## config.mk

```make
export PLATFORM = ihp-sg13g2
export DESIGN_NAME = frame_flusher_flat
export DESIGN_NICKNAME = d
export VERILOG_FILES = /design/src/rtl/frame_flusher_pkg.sv /design/src/rtl/frame_flusher_if.sv /design/src/rtl/frame_flusher_layer_priority_mux.sv /design/src/rtl/frame_flusher.sv /design/src/flat_wrapper.sv
export SDC_FILE = /design/constraint.sdc
export NUM_CORES = 1
export LEC_CHECK = 0
export BUFFER_PORTS_ARGS = -buffer_cell sg13g2_buf_4
export CORE_MARGIN = 20
export CORE_UTILIZATION = 38
export CTS_CLUSTER_DIAMETER = 120
export DETAILED_ROUTE_END_ITERATION = 10
export PLACE_DENSITY = 0.61
export SLEW_MARGIN = 30
export SYNTH_ARGS = -nofsm -noshare
export SYNTH_HDL_FRONTEND = slang
export SYNTH_HIERARCHICAL = 1
export SYNTH_SLANG_ARGS = --single-unit
```

## constraint.sdc

```tcl
create_clock -name clk -period 1.2 [get_ports clk]
set_input_delay 0.18 -clock clk [delete_from_list [all_inputs] [get_ports clk]]
set_output_delay 0.18 -clock clk [all_outputs]
set_load 0.1 [all_outputs]
```

## src/rtl/frame_flusher_pkg.sv

```systemverilog
// Shared types and defaults for the frame flusher block.
// Holds the FSM state type, the 6-bit colour type, the 8-bit coordinate type
// and the default screen geometry used by the top level.
package frame_flusher_pkg;

   localparam int SCREEN_W_DEF = 160;
   localparam int SCREEN_H_DEF = 120;
   localparam int COLOUR_W     = 6;
   localparam int COORD_W      = 8;

   typedef logic [COLOUR_W-1:0] colour_t;
   typedef logic [COORD_W-1:0]  coord_t;

   typedef enum logic [1:0] {
      ST_IDLE  = 2'd0,
      ST_SCAN  = 2'd1,
      ST_DRAIN = 2'd2,
      ST_DONE  = 2'd3
   } state_t;

endpackage

```

## src/rtl/frame_flusher_if.sv

```systemverilog
// Bundle of control, layer-sample and pixel-output signals of the frame flusher.
// master: the flusher (consumes start/stall/layer inputs, drives coordinates and pixels).
// slave : the surrounding system (layer decoders, framebuffer writer, controller).
interface frame_flusher_if
   import frame_flusher_pkg::*;
#(
   parameter int N_LAYERS = 4
);
   logic                     start;
   logic                     stall;
   logic [N_LAYERS-1:0]      layer_en;
   logic [6*N_LAYERS-1:0]    layer_colour;
   coord_t                   flush_x;
   coord_t                   flush_y;
   coord_t                   vga_x;
   coord_t                   vga_y;
   colour_t                  vga_colour;
   logic                     vga_plot;
   logic                     busy;
   logic                     done;

   modport master (
      input  start, stall, layer_en, layer_colour,
      output flush_x, flush_y, vga_x, vga_y, vga_colour, vga_plot, busy, done
   );

   modport slave (
      output start, stall, layer_en, layer_colour,
      input  flush_x, flush_y, vga_x, vga_y, vga_colour, vga_plot, busy, done
   );
endinterface

```

## src/rtl/frame_flusher_layer_priority_mux.sv

```systemverilog
// Purpose: resolve one pixel colour from N_LAYERS enable/colour pairs, lowest index wins.
// Latency: purely combinational, zero cycles.
// Backpressure: none; output follows inputs every cycle.
// Ports: en_i (per-layer enable), colour_i (layer i at [6i+5:6i]), colour_o (resolved colour).
module layer_priority_mux
   import frame_flusher_pkg::*;
#(
   parameter int      N_LAYERS  = 4,
   parameter colour_t BG_COLOUR = 6'b000000
) (
   input  logic [N_LAYERS-1:0]   en_i,
   input  logic [6*N_LAYERS-1:0] colour_i,
   output colour_t               colour_o
);

   // Walk from the lowest-priority layer upward so the last hit (lowest
   // index) overwrites any earlier one.
   always_comb begin
      colour_o = BG_COLOUR;
      for (int i = N_LAYERS - 1; i >= 0; i--) begin
         if (en_i[i]) begin
            colour_o = colour_i[6*i +: 6];
         end
      end
   end

endmodule

```

## src/rtl/frame_flusher.sv

```systemverilog
// Purpose: raster-scan one frame, resolve layered colour per pixel, stream plots out.
// Latency: pixel appears on vga_* one cycle after its coordinate is issued on flush_*.
// Backpressure: stall high freezes counters, pixel registers, vga_plot and FSM.
// Ports: clk, resetn (sync, active-low); ff (master modport): start/stall/layer_en/
//        layer_colour in, flush_x/flush_y/vga_x/vga_y/vga_colour/vga_plot/busy/done out.
// Build option: FLUSH_SKIP_BG_EN suppresses plots for pixels resolving to BG_COLOUR.
module frame_flusher
   import frame_flusher_pkg::*;
#(
   parameter int      N_LAYERS  = 4,
   parameter int      SCREEN_W  = SCREEN_W_DEF,
   parameter int      SCREEN_H  = SCREEN_H_DEF,
   parameter colour_t BG_COLOUR = 6'b000000
) (
   input  logic              clk,
   input  logic              resetn,
   frame_flusher_if.master   ff
);

   localparam coord_t X_LAST = coord_t'(SCREEN_W - 1);
   localparam coord_t Y_LAST = coord_t'(SCREEN_H - 1);

   state_t  state_q, state_d;
   coord_t  fx_q, fx_d;
   coord_t  fy_q, fy_d;
   coord_t  vx_q, vx_d;
   coord_t  vy_q, vy_d;
   colour_t vc_q, vc_d;
   logic    vp_q, vp_d;
   logic    busy_q, busy_d;
   logic    done_q, done_d;

   colour_t pix_colour;
   logic    plot_en;

   layer_priority_mux #(
      .N_LAYERS  (N_LAYERS),
      .BG_COLOUR (BG_COLOUR)
   ) u_mux (
      .en_i     (ff.layer_en),
      .colour_i (ff.layer_colour),
      .colour_o (pix_colour)
   );

`ifdef FLUSH_SKIP_BG_EN
   // Background pixels leave the framebuffer untouched; scan timing is unchanged.
   assign plot_en = (pix_colour != BG_COLOUR);
`else
   assign plot_en = 1'b1;
`endif

   always_ff @(posedge clk) begin
      if (!resetn) begin
         state_q <= ST_IDLE;
         fx_q    <= '0;
         fy_q    <= '0;
         vx_q    <= '0;
         vy_q    <= '0;
         vc_q    <= '0;
         vp_q    <= 1'b0;
         busy_q  <= 1'b0;
         done_q  <= 1'b0;
      end else begin
         state_q <= state_d;
         fx_q    <= fx_d;
         fy_q    <= fy_d;
         vx_q    <= vx_d;
         vy_q    <= vy_d;
         vc_q    <= vc_d;
         vp_q    <= vp_d;
         busy_q  <= busy_d;
         done_q  <= done_d;
      end
   end

   always_comb begin
      state_d = state_q;
      fx_d    = fx_q;
      fy_d    = fy_q;
      vx_d    = vx_q;
      vy_d    = vy_q;
      vc_d    = vc_q;
      vp_d    = vp_q;
      busy_d  = busy_q;
      done_d  = 1'b0;

      unique case (state_q)
         ST_IDLE: begin
            // done is still high in the first IDLE cycle; a start there is
            // deliberately dropped so a frame cannot chain off its own done.
            if (ff.start && !done_q) begin
               state_d = ST_SCAN;
               fx_d    = '0;
               fy_d    = '0;
               busy_d  = 1'b1;
            end
         end

         ST_SCAN: begin
            if (!ff.stall) begin
               vx_d = fx_q;
               vy_d = fy_q;
               vc_d = pix_colour;
               vp_d = plot_en;
               if (fx_q == X_LAST) begin
                  if (fy_q == Y_LAST) begin
                     // Last coordinate: counters park here rather than overflow.
                     state_d = ST_DRAIN;
                  end else begin
                     fx_d = '0;
                     fy_d = fy_q + 8'd1;
                  end
               end else begin
                  fx_d = fx_q + 8'd1;
               end
            end
         end

         ST_DRAIN: begin
            // Last pixel is on the outputs; retire it on the first unstalled cycle.
            if (!ff.stall) begin
               vp_d    = 1'b0;
               state_d = ST_DONE;
            end
         end

         ST_DONE: begin
            done_d  = 1'b1;
            busy_d  = 1'b0;
            state_d = ST_IDLE;
         end

         default: begin
            state_d = ST_IDLE;
         end
      endcase
   end

   assign ff.flush_x    = fx_q;
   assign ff.flush_y    = fy_q;
   assign ff.vga_x      = vx_q;
   assign ff.vga_y      = vy_q;
   assign ff.vga_colour = vc_q;
   assign ff.vga_plot   = vp_q;
   assign ff.busy       = busy_q;
   assign ff.done       = done_q;

endmodule

```

## src/flat_wrapper.sv

```systemverilog
// flat-port wrapper written by rule: the top's interface ports become plain ports
module frame_flusher_flat import frame_flusher_pkg::*;
#(
   parameter int      N_LAYERS  = 4,
   parameter int      SCREEN_W  = SCREEN_W_DEF,
   parameter int      SCREEN_H  = SCREEN_H_DEF,
   parameter colour_t BG_COLOUR = 6'b000000
)
  (clk, resetn, ff_start, ff_stall, ff_layer_en, ff_layer_colour, ff_flush_x, ff_flush_y, ff_vga_x, ff_vga_y, ff_vga_colour, ff_vga_plot, ff_busy, ff_done);
  frame_flusher_if #(.N_LAYERS(N_LAYERS)) ff_i ();
  input  logic clk;
  input  logic resetn;
  input wire logic [$bits(ff_i.start)-1:0] ff_start;
  input wire logic [$bits(ff_i.stall)-1:0] ff_stall;
  input wire logic [$bits(ff_i.layer_en)-1:0] ff_layer_en;
  input wire logic [$bits(ff_i.layer_colour)-1:0] ff_layer_colour;
  output wire logic [$bits(ff_i.flush_x)-1:0] ff_flush_x;
  output wire logic [$bits(ff_i.flush_y)-1:0] ff_flush_y;
  output wire logic [$bits(ff_i.vga_x)-1:0] ff_vga_x;
  output wire logic [$bits(ff_i.vga_y)-1:0] ff_vga_y;
  output wire logic [$bits(ff_i.vga_colour)-1:0] ff_vga_colour;
  output wire logic [$bits(ff_i.vga_plot)-1:0] ff_vga_plot;
  output wire logic [$bits(ff_i.busy)-1:0] ff_busy;
  output wire logic [$bits(ff_i.done)-1:0] ff_done;
  assign ff_i.start = ff_start;
  assign ff_i.stall = ff_stall;
  assign ff_i.layer_en = ff_layer_en;
  assign ff_i.layer_colour = ff_layer_colour;
  assign ff_flush_x = ff_i.flush_x;
  assign ff_flush_y = ff_i.flush_y;
  assign ff_vga_x = ff_i.vga_x;
  assign ff_vga_y = ff_i.vga_y;
  assign ff_vga_colour = ff_i.vga_colour;
  assign ff_vga_plot = ff_i.vga_plot;
  assign ff_busy = ff_i.busy;
  assign ff_done = ff_i.done;
  frame_flusher #(.N_LAYERS(N_LAYERS), .SCREEN_W(SCREEN_W), .SCREEN_H(SCREEN_H), .BG_COLOUR(BG_COLOUR)) u_core (.clk(clk), .resetn(resetn), .ff(ff_i));
endmodule
```

After elaboration in Yosys (flattened, before gate mapping). Cells that the tools add are included.

Logic and storage cells: 61. Flip-flop bits (word level): 43. Input port bits: 32. Output and inout bits: 41.

Mux-type cells: 25. Reductions and logical operators: 12. Add/subtract/negate cells: 2. Bitwise gates (word level): 1. Equal/unequal tests: 12.

Operator list (number): $mux 8 (7); $pmux 8 s2 (2); $mux 6 (4); $add 8x1->8 const B (2); $mux 2 (5); $reduce_and 5->1 (2); $eq 8x7->1 const B (1); $eq 8x8->1 const B (1); $pmux 2 s4 (1); $ne 2x1->1 const B (3); $ne 2x2->1 const B (3); $reduce_bool 2->1 (3); $eq 2x2->1 const B (2); $mux 1 (4); $pmux 1 s2 (2); $reduce_and 2->1 (2); $reduce_and 4->1 (1); $ne 3x3->1 const B (1); $reduce_and 3->1 (1); $eq 2x1->1 const B (1); $logic_not 2->1 (1); $logic_and 1x1->1 (1); $logic_not 1->1 (1); $not 1->1 (1).

Depth between registers and ports, before layout. Gate-level depths: netlist of the first run.

Depth after elaboration: 5. Gate-level depth with buffers: 7. Depth with buffers taken out: 5.

Modules after synthesis. Netlist of the first run, hierarchy kept.

By module, submodules not included: frame_flusher (times used 1, area an instance 3977.1 um2, cells an instance 252); layer_priority_mux (times used 1, area an instance 264.7 um2, cells an instance 28).

Worst setup path after synthesis of the first run. OpenSTA, ideal clock, no wires.

Path kind: reg-to-reg. Start point: register u_core.fy_q[1] (netlist: u_core/ff.flush_y[1]). End point: register u_core.fy_q[7] (netlist: u_core/ff.flush_y[7]). Required time: 1.076 ns. Cell stages (with the launch flop): 6. Setup time: 0.124 ns. Path buffers: 0. Path slack: -0.340 ns. Data arrival time: 1.415 ns. Path through: dfrbpq_1 > nand3_1 > nor4_2 > nand3_1 > or4_1 > a21oi_2.

Longest elaborated chain between the ends: 5. Elaborated cells on any way between the ends: 8. Classes of those cells: 1 x add/sub; 2 x eq/ne; 4 x mux; 1 x reduce/logical.

Ends and longest elaborated chain: from (decl) (line frame_flusher.sv:25) `coord_t fy_q, fy_d;`; from (signal assigned) (line frame_flusher.sv:66) `fy_q <= fy_d;`; $add 8x1->8 (line frame_flusher.sv:111) `fy_d = fy_q + 8'd1;`; $mux 8 (line frame_flusher.sv:106) `if (fy_q == Y_LAST) begin`; $mux 8 (line frame_flusher.sv:105) `if (fx_q == X_LAST) begin`; $mux 8 (line frame_flusher.sv:100) `if (!ff.stall) begin`; $pmux 8 s2 (line frame_flusher.sv:87) `unique case (state_q)`.

Several ways; a longest one is shown, not always the timed one. The select of a mux whose other input is x is not followed. A chain may end at the register's enable or synchronous reset.

Final worst setup path of the first run.
Start point: register u_core.fx_q[3] (netlist: u_core/ff.flush_x[3]). End point: register u_core.fy_q[3] (netlist: u_core/ff.flush_y[3]).

Longest elaborated chain between the ends: 3.

Ends and longest elaborated chain: from (decl) (line frame_flusher.sv:24) `coord_t fx_q, fx_d;`; from (signal assigned) (line frame_flusher.sv:55) `fx_q <= '0;`; from (signal assigned) (line frame_flusher.sv:65) `fx_q <= fx_d;`; $eq 8x8->1 (line frame_flusher.sv:105); $ne 2x1->1 (no line); $reduce_and 5->1 (no line).

No other way between the ends.

==> parameters.txt, run 1 <==
Parameter                              Value

Outcome
  Outcome    finished, final reports clean

Die
  Horizontal die dimension    146 um
  Well-Tap Cells    0
  Standard-cell row count    27
  Die area    roughly 21000 um2
  Count of pins on the block boundary    73
  Core Box Area    between 10000 and 15000 um2
  Chip height    146 um
  Initial core utilization    0.395

Timing
  Achievable clock frequency    869 MHz
  Time the worst path needs with I/O delays and setup    roughly 1.2 ns
  Pins Over Slew Limit    0
  Setup violators final    0
  Number of max-fanout violations in the final report    0
  Final Skew    0.00879 ns
  Transition time of the tightest slew-check pin    0.230 ns
  Setup repair after global routing missed its margin    true
  Max transition margin    0.908
  Number of hold-slack violations in the final timing report    0
  Setup Total Neg Slack    0 ns
  Post-route fraction of the period consumed by the critical path    0.959
  Post-route worst hold slack    0.143 ns

Synthesis
  Post-synthesis register bit count    43
  Ys flop type    sg13g2_dfrbpq_1
  Synthesis Warnings    5
  Summed instance area of the synthesized netlist    4240 um2
  Number of standard cells after synthesis    280
  Sequential area share after synthesis    0.497
  Library cells used by synthesis    31
  Average size of a mapped cell    between 15 and 20 um2

Layout
  Final net count    481
  # diodes    0
  Fraction of final layout cells sized beyond drive strength 1    0.264
  Layout area overhead    45.0%

CTS
  Clock tree from TritonCTS    done
  Worst-case clock buffer depth    2
  TritonCTS Buffers    9
  Clock transition at the registers of the reported paths    0.05 ns
  Skew-Pair Late Insertion Delay    about 0.23 ns
  Hold buffer count at cts    0
  CTS root buf    sg13g2_buf_4
  Clock sink count    43
  CTS H-tree lvls    3

Setup path
  Number of buffer and inverter stages on the critical path    2
  CP endpoint kind    register
  Setup Crit Path Kind    register to register
  Critical path startpoint category    register
  Total number of cells along the worst setup path    7
  Critical path fanouts, max    7
  Required @ worst endpoint    ~1.3 ns
  Gate family responsible for the most delay along the worst path    simple AND/OR/NAND/NOR gates
  Most numerous cell on the critical path    sg13g2_buf_2
  R2r worst-path depth    7
  Worst path arrival time    1.27 ns
  Max stage delay on crit path    0.23 ns
  Critical path, cell by cell    nand3b_1 > nor4_2 > buf_2 > buf_2 > nand4_1 > nor2_1 > a21o_1
  Critical-path cell with the highest stage delay    sg13g2_dfrbpq_2

Place
  Hpwl dp    8150 um
  Gpl congestion    0.553
  Count of buffers inserted at the top-level ports    72

Detailed routing
  Detail Route Antenna Nets    0
  Total wire length    10200 um
  Routed wire per std cell    ~23 um
  Pre-antenna DRT Iters    4
  Routed vias/inst    ~5.5
  First DRT Iteration DRCs    153
  DRC viols    0
  Via count    2477

GRT
  Global routing's busiest layer    Metal2
  Global-route track usage on Metal2    0.167
  Overall routing resource usage    0.0655
  Initial antenna violation count    0
  GRT Metal3 Usage    0.102
  First-pass GRT wire length    15700 um
  Overflow left after global routing    0
  Maximum number of pins on one net before global-route repair    9
  Via count of the first global-routing pass    roughly 2400
  GR Metal4 Demand/Resource    0

Job
  # Max-Cap Violations    0

Min path
  Path category of the worst min-delay check    primary input to register
  Cells on Worst Hold Path    2

Power and ir drop
  Worst-case vdd ir drop    0.00720 V
  Lkg Pwr    318 nW
  Pwr/cell area    477 nW/um2
report_power, final:
part	total [mW]	internal (mW)	switching [mW]
combinational	0.311	0.123	0.188
sequential	1.97	1.96	0.00982
clock	0.654	0.307	0.347
sequential cells by signal (all words and copies together), names as in the netlist:
register and flops:
u_core/ff.done 1, u_core/ff.flush_x 8, u_core/ff.vga_y 8, u_core/ff.vga_colour 6, u_core/ff.vga_x 8, u_core/ff.vga_plot 1, u_core/ff.flush_y 8, u_core/state_q 2
u_core/ff.busy 1
layout make-up:
type | instances | area [um2]
fill | 624 | 4580
timing repair buffer | 128 | 1500
multi-input combinational | 212 | 1960
sequential | 43 | 2140
inverter | 12 | 65.3
tie | 43 | 312
clock buffer | 11 | 145
clock inverter | 5 | 27.2
cell families after synthesis:
family,share of synthesized area
simple gates,0.275
compound gates,0.179
flops,0.497
buf+inv,0.0389
mux,0.00855
other cells,0.00171
synth_stat cells, types with 3 or more instances:
library cell / count / area (um2)
sg13g2_buf_1: 8 / 58.1
sg13g2_nor3_1: 4 / 36.3
sg13g2_o21ai_1: 17 / 154
sg13g2_and3_1: 4 / 50.8
sg13g2_a22oi_1: 7 / 75.9
sg13g2_nand2_1: 54 / 392
sg13g2_nor4_1: 5 / 54.4
sg13g2_nand3b_1: 3 / 38.1
sg13g2_a21oi_1: 40 / 363
sg13g2_a221oi_1: 7 / 102
sg13g2_buf_2: 3 / 27.2
sg13g2_nand4_1: 4 / 43.5
sg13g2_dfrbpq_1: 43 / 2110
sg13g2_nor2_1: 23 / 167
sg13g2_a21o_1: 4 / 50.8
sg13g2_nand3_1: 9 / 81.6
sg13g2_inv_1: 12 / 65.3
sg13g2_nand2b_1: 13 / 118
sg13g2_nor2b_1: 4 / 36.3
worst paths after layout:
kind                      startpoint                       to  slack (ns)
max             u_core/ff.flush_x[3]     u_core/ff.flush_y[3]        0.05
min                           resetn           u_core/ff.done        0.14
max reg2reg     u_core/ff.flush_x[3]     u_core/ff.flush_y[3]        0.05
min reg2reg  u_core/ff.vga_colour[5]  u_core/ff.vga_colour[5]        0.30
layout by cell type (no fill, tap or decap), drive strengths merged:
master    n
a21o      4
a21oi    41
a221oi    7
a22oi     7
and2      2
and3      4
buf     139
dfrbpq   43
inv      17
mux2      2
nand2    54
nand2b   14
nand3     9
nand3b    3
nand4     4
nor2     24
nor2b     5
nor3      4
nor4      7
o21ai    17
or2       1
or3       2
or4       1
tiehi    43
metrics by stage:
stage | utilization | cells | setup slack [ns] | power, mW | area (um2)
after floorplan | - | 322 | -0.104 | 2.17 | 4580
after global placement | 0.542 | 419 | -0.0237 | 2.30 | 5820
after detailed placement | 0.542 | 419 | -0.0184 | 2.30 | 5820
after CTS | 0.560 | 436 | 0.0145 | 2.96 | 6010
after global routing | 0.573 | 454 | -0.0103 | 3.06 | 6150
final | 0.573 | 454 | 0.0492 | 2.94 | 6150
layer usage:
metal / wire length, um / part of all wire
Metal2: 5160 / 0.50
Metal5: 2 / 0.00020
Metal4: 411 / 0.040
Metal3: 4660 / 0.46
repair_timing:
item | CTS | global route
gates resized for setup | 0 | 4
setup buffers | 1 | 18
endpoints found under the setup margin | 2 | 11
pin swaps | 1 | 11
No activity file was read; power rests on OpenSTA's default activity.
==> run 2, diff against run 1 <==
==> constraint.sdc (replaced) <==
create_clock -name clk -period 1.2 [get_ports clk]
set_input_delay 0.18 -clock clk [delete_from_list [all_inputs] [get_ports clk]]
set_output_delay 0.18 -clock clk [all_outputs]
set_load 0.005 [all_outputs]
==> run 2 against run 1 <==
Net effect: fmax rose by 0.74%; setup slack improved by 0.0084 ns; critical path depth fell by 2; register-to-register slack barely moved; count of clock-buffer cells in the layout fell by 2; global-route usage barely moved; utilization fell by 0.83 points; wire length fell by 2.3%; worst hold slack got worse by 0.011 ns; combinational power fell by 20%; clock skew fell by 0.0019 ns; largest cell class unchanged; highest routed layer is now Metal4.
==> parameters.txt, run 2 (synthesized netlist as in run 1, its figures left out) <==
Parameter                              Value

Timing
  Setup slack of the critical path after layout    0.0576 ns
  Final Skew    0.00689 ns
  Setup Total Neg Slack    0 ns
  Setup repair after global routing missed its margin    true
  Post-route fraction of the period consumed by the critical path    0.952
  Time the worst path needs with I/O delays and setup    ~1.1 ns
  Pins Over Slew Limit    0
  Transition time of the tightest slew-check pin    approximately 0.24 ns
  Max transition margin    0.906
  Setup violators final    0
  Achievable clock frequency    875 MHz
  Number of hold-slack violations in the final timing report    0
  Number of max-fanout violations in the final report    0

CTS
  Clock sink count    43
  TritonCTS Buffers    9
  Worst-case clock buffer depth    2
  Skew-Pair Late Insertion Delay    0.23 ns
  CTS root buf    sg13g2_buf_4
  Clock transition at the registers of the reported paths    0.05 ns
  Clock tree from TritonCTS    done
  CTS H-tree lvls    3

Min path
  Hold path startpoint    resetn
  Path category of the worst min-delay check    primary input to register

Die
  Chip height    146 um
  Standard-cell row count    27
  Count of pins on the block boundary    73
  Die area    21200 um2
  Horizontal die dimension    146 um
  Initial core utilization    0.395
  Well-Tap Cells    0
  Core Box Area    ~11000 um2

Layout
  Final net count    477
  Highest-count cells in the layout ignoring fill and taps    sg13g2_buf_4 (81), sg13g2_nand2_1 (54), sg13g2_buf_1 (43), sg13g2_tiehi (43)
  Final cell area excluding filler cells    6060 um2
  Post-route insts no fill    448
  Layout area overhead    42.9%
  Fraction of final layout cells sized beyond drive strength 1    0.221
  Fill cells    656
  Commonest non-fill, non-tap cell in the layout    sg13g2_buf_4
  # diodes    0

Place
  Gpl congestion    between 0.5 and 0.6
  DP Cell Count    ~430
  Count of buffers inserted at the top-level ports    72
  Hpwl dp    8140 um
  Total cell area at the placement stage    5830 um2
  Post-placement setup slack    approximately 0.054 ns

Setup path
  Timing startpoint of the critical path    u_core/ff.flush_x[1]
  CP endpoint kind    register
  Worst path arrival time    1.25 ns
  Required @ worst endpoint    1.30 ns
  Critical path startpoint category    register
  Launching point of the worst reg2reg path    u_core/ff.flush_x[1]
  Critical path fanouts, max    5
  Setup Crit Path Kind    register to register

Power and ir drop
  Worst-case vdd ir drop    0.00440 V
  Pwr/cell area    around 470 nW/um2
  Lkg Pwr    317 nW

Detailed routing
  Pre-antenna DRT Iters    4
  Detail Route Antenna Nets    0
  Routed wire per std cell    22.3 um
  Total wire length    9990 um
  DRC viols    0
  Routed vias/inst    5.32
  Via count    2384
  First DRT Iteration DRCs    105

GRT
  Overall routing resource usage    0.0652
  Initial antenna violation count    0
  Overflow left after global routing    0
  Via count of the first global-routing pass    ~2400
  Maximum number of pins on one net before global-route repair    9
  First-pass GRT wire length    around 16000 um

Outcome
  Outcome    finished, final reports clean

Job
  # Max-Cap Violations    0
run 2: cell types whose count changed in the layout (fill, tap and decap cells not counted):
| cell | delta |
|---|---|
| sg13g2_dfrbpq_1 | +14 |
| sg13g2_buf_8 | +1 |
| sg13g2_dfrbpq_2 | -14 |
| sg13g2_buf_4 | -4 |
| sg13g2_buf_1 | +1 |
| sg13g2_buf_2 | -4 |
run 2: repair_timing:
item / in CTS / in global routing
endpoints found under the hold margin: 0 / 0
hold buffers: 0 / 0
endpoints found under the setup margin: 0 / 23
setup buffers: 0 / 7
resized for setup: 0 / 3
run 2: metrics by stage:
stage          utilization  power, mW  hold WS [ns]
6_report             0.565       2.83         0.132
3_3_place_gp         0.544       2.23         0.291
2_1_floorplan            -       2.10         0.285
3_5_place_dp         0.544       2.23         0.294
4_1_cts              0.558       2.85         0.119
5_1_grt              0.565       2.94         0.112
run 2: area by class of cell:
cell class | instances | area, um2 | area share
Tie cell | 43 | 312 | 0.0515
Timing Repair Buffer | 124 | 1450 | 0.240
Sequential cell | 43 | 2110 | 0.348
Clock buffer | 9 | 131 | 0.0215
Clock inverter | 5 | 27.2 | 0.00449
Multi-Input combinational cell | 212 | 1960 | 0.324
Inverter | 12 | 65.3 | 0.0108
run 2: metal layers:
layer	vias up	global-route usage	routed length, um
Metal3	37	0.106	4570
Metal4	0	0	178
Metal2	1047	0.161	5240
Metal1	1300	-	-
Metal5	-	0	0
run 2: worst max-delay path: stages (launching register included):
cell	delay (ns)
sg13g2_dfrbpq_2	0.21
sg13g2_nand3_1	0.17
sg13g2_nor4_2	0.24
sg13g2_nand3_1	0.15
sg13g2_or4_1	0.19
sg13g2_a21oi_2	0.06
run 2: report_power, final:
part	internal, mW	switching, mW	total (mW)
Combinational	0.123	0.125	0.248
Sequential	1.96	0.0104	1.97
Clock	0.288	0.326	0.614
run 2: worst paths after layout:
path	end	slack (ns)	depth (start not counted)
setup / recovery	u_core/ff.flush_y[7]	0.06	5
hold reg to reg	u_core/ff.vga_colour[5]	0.30	2
hold / removal	u_core/ff.done	0.13	2
setup reg to reg	u_core/ff.flush_y[7]	0.06	5
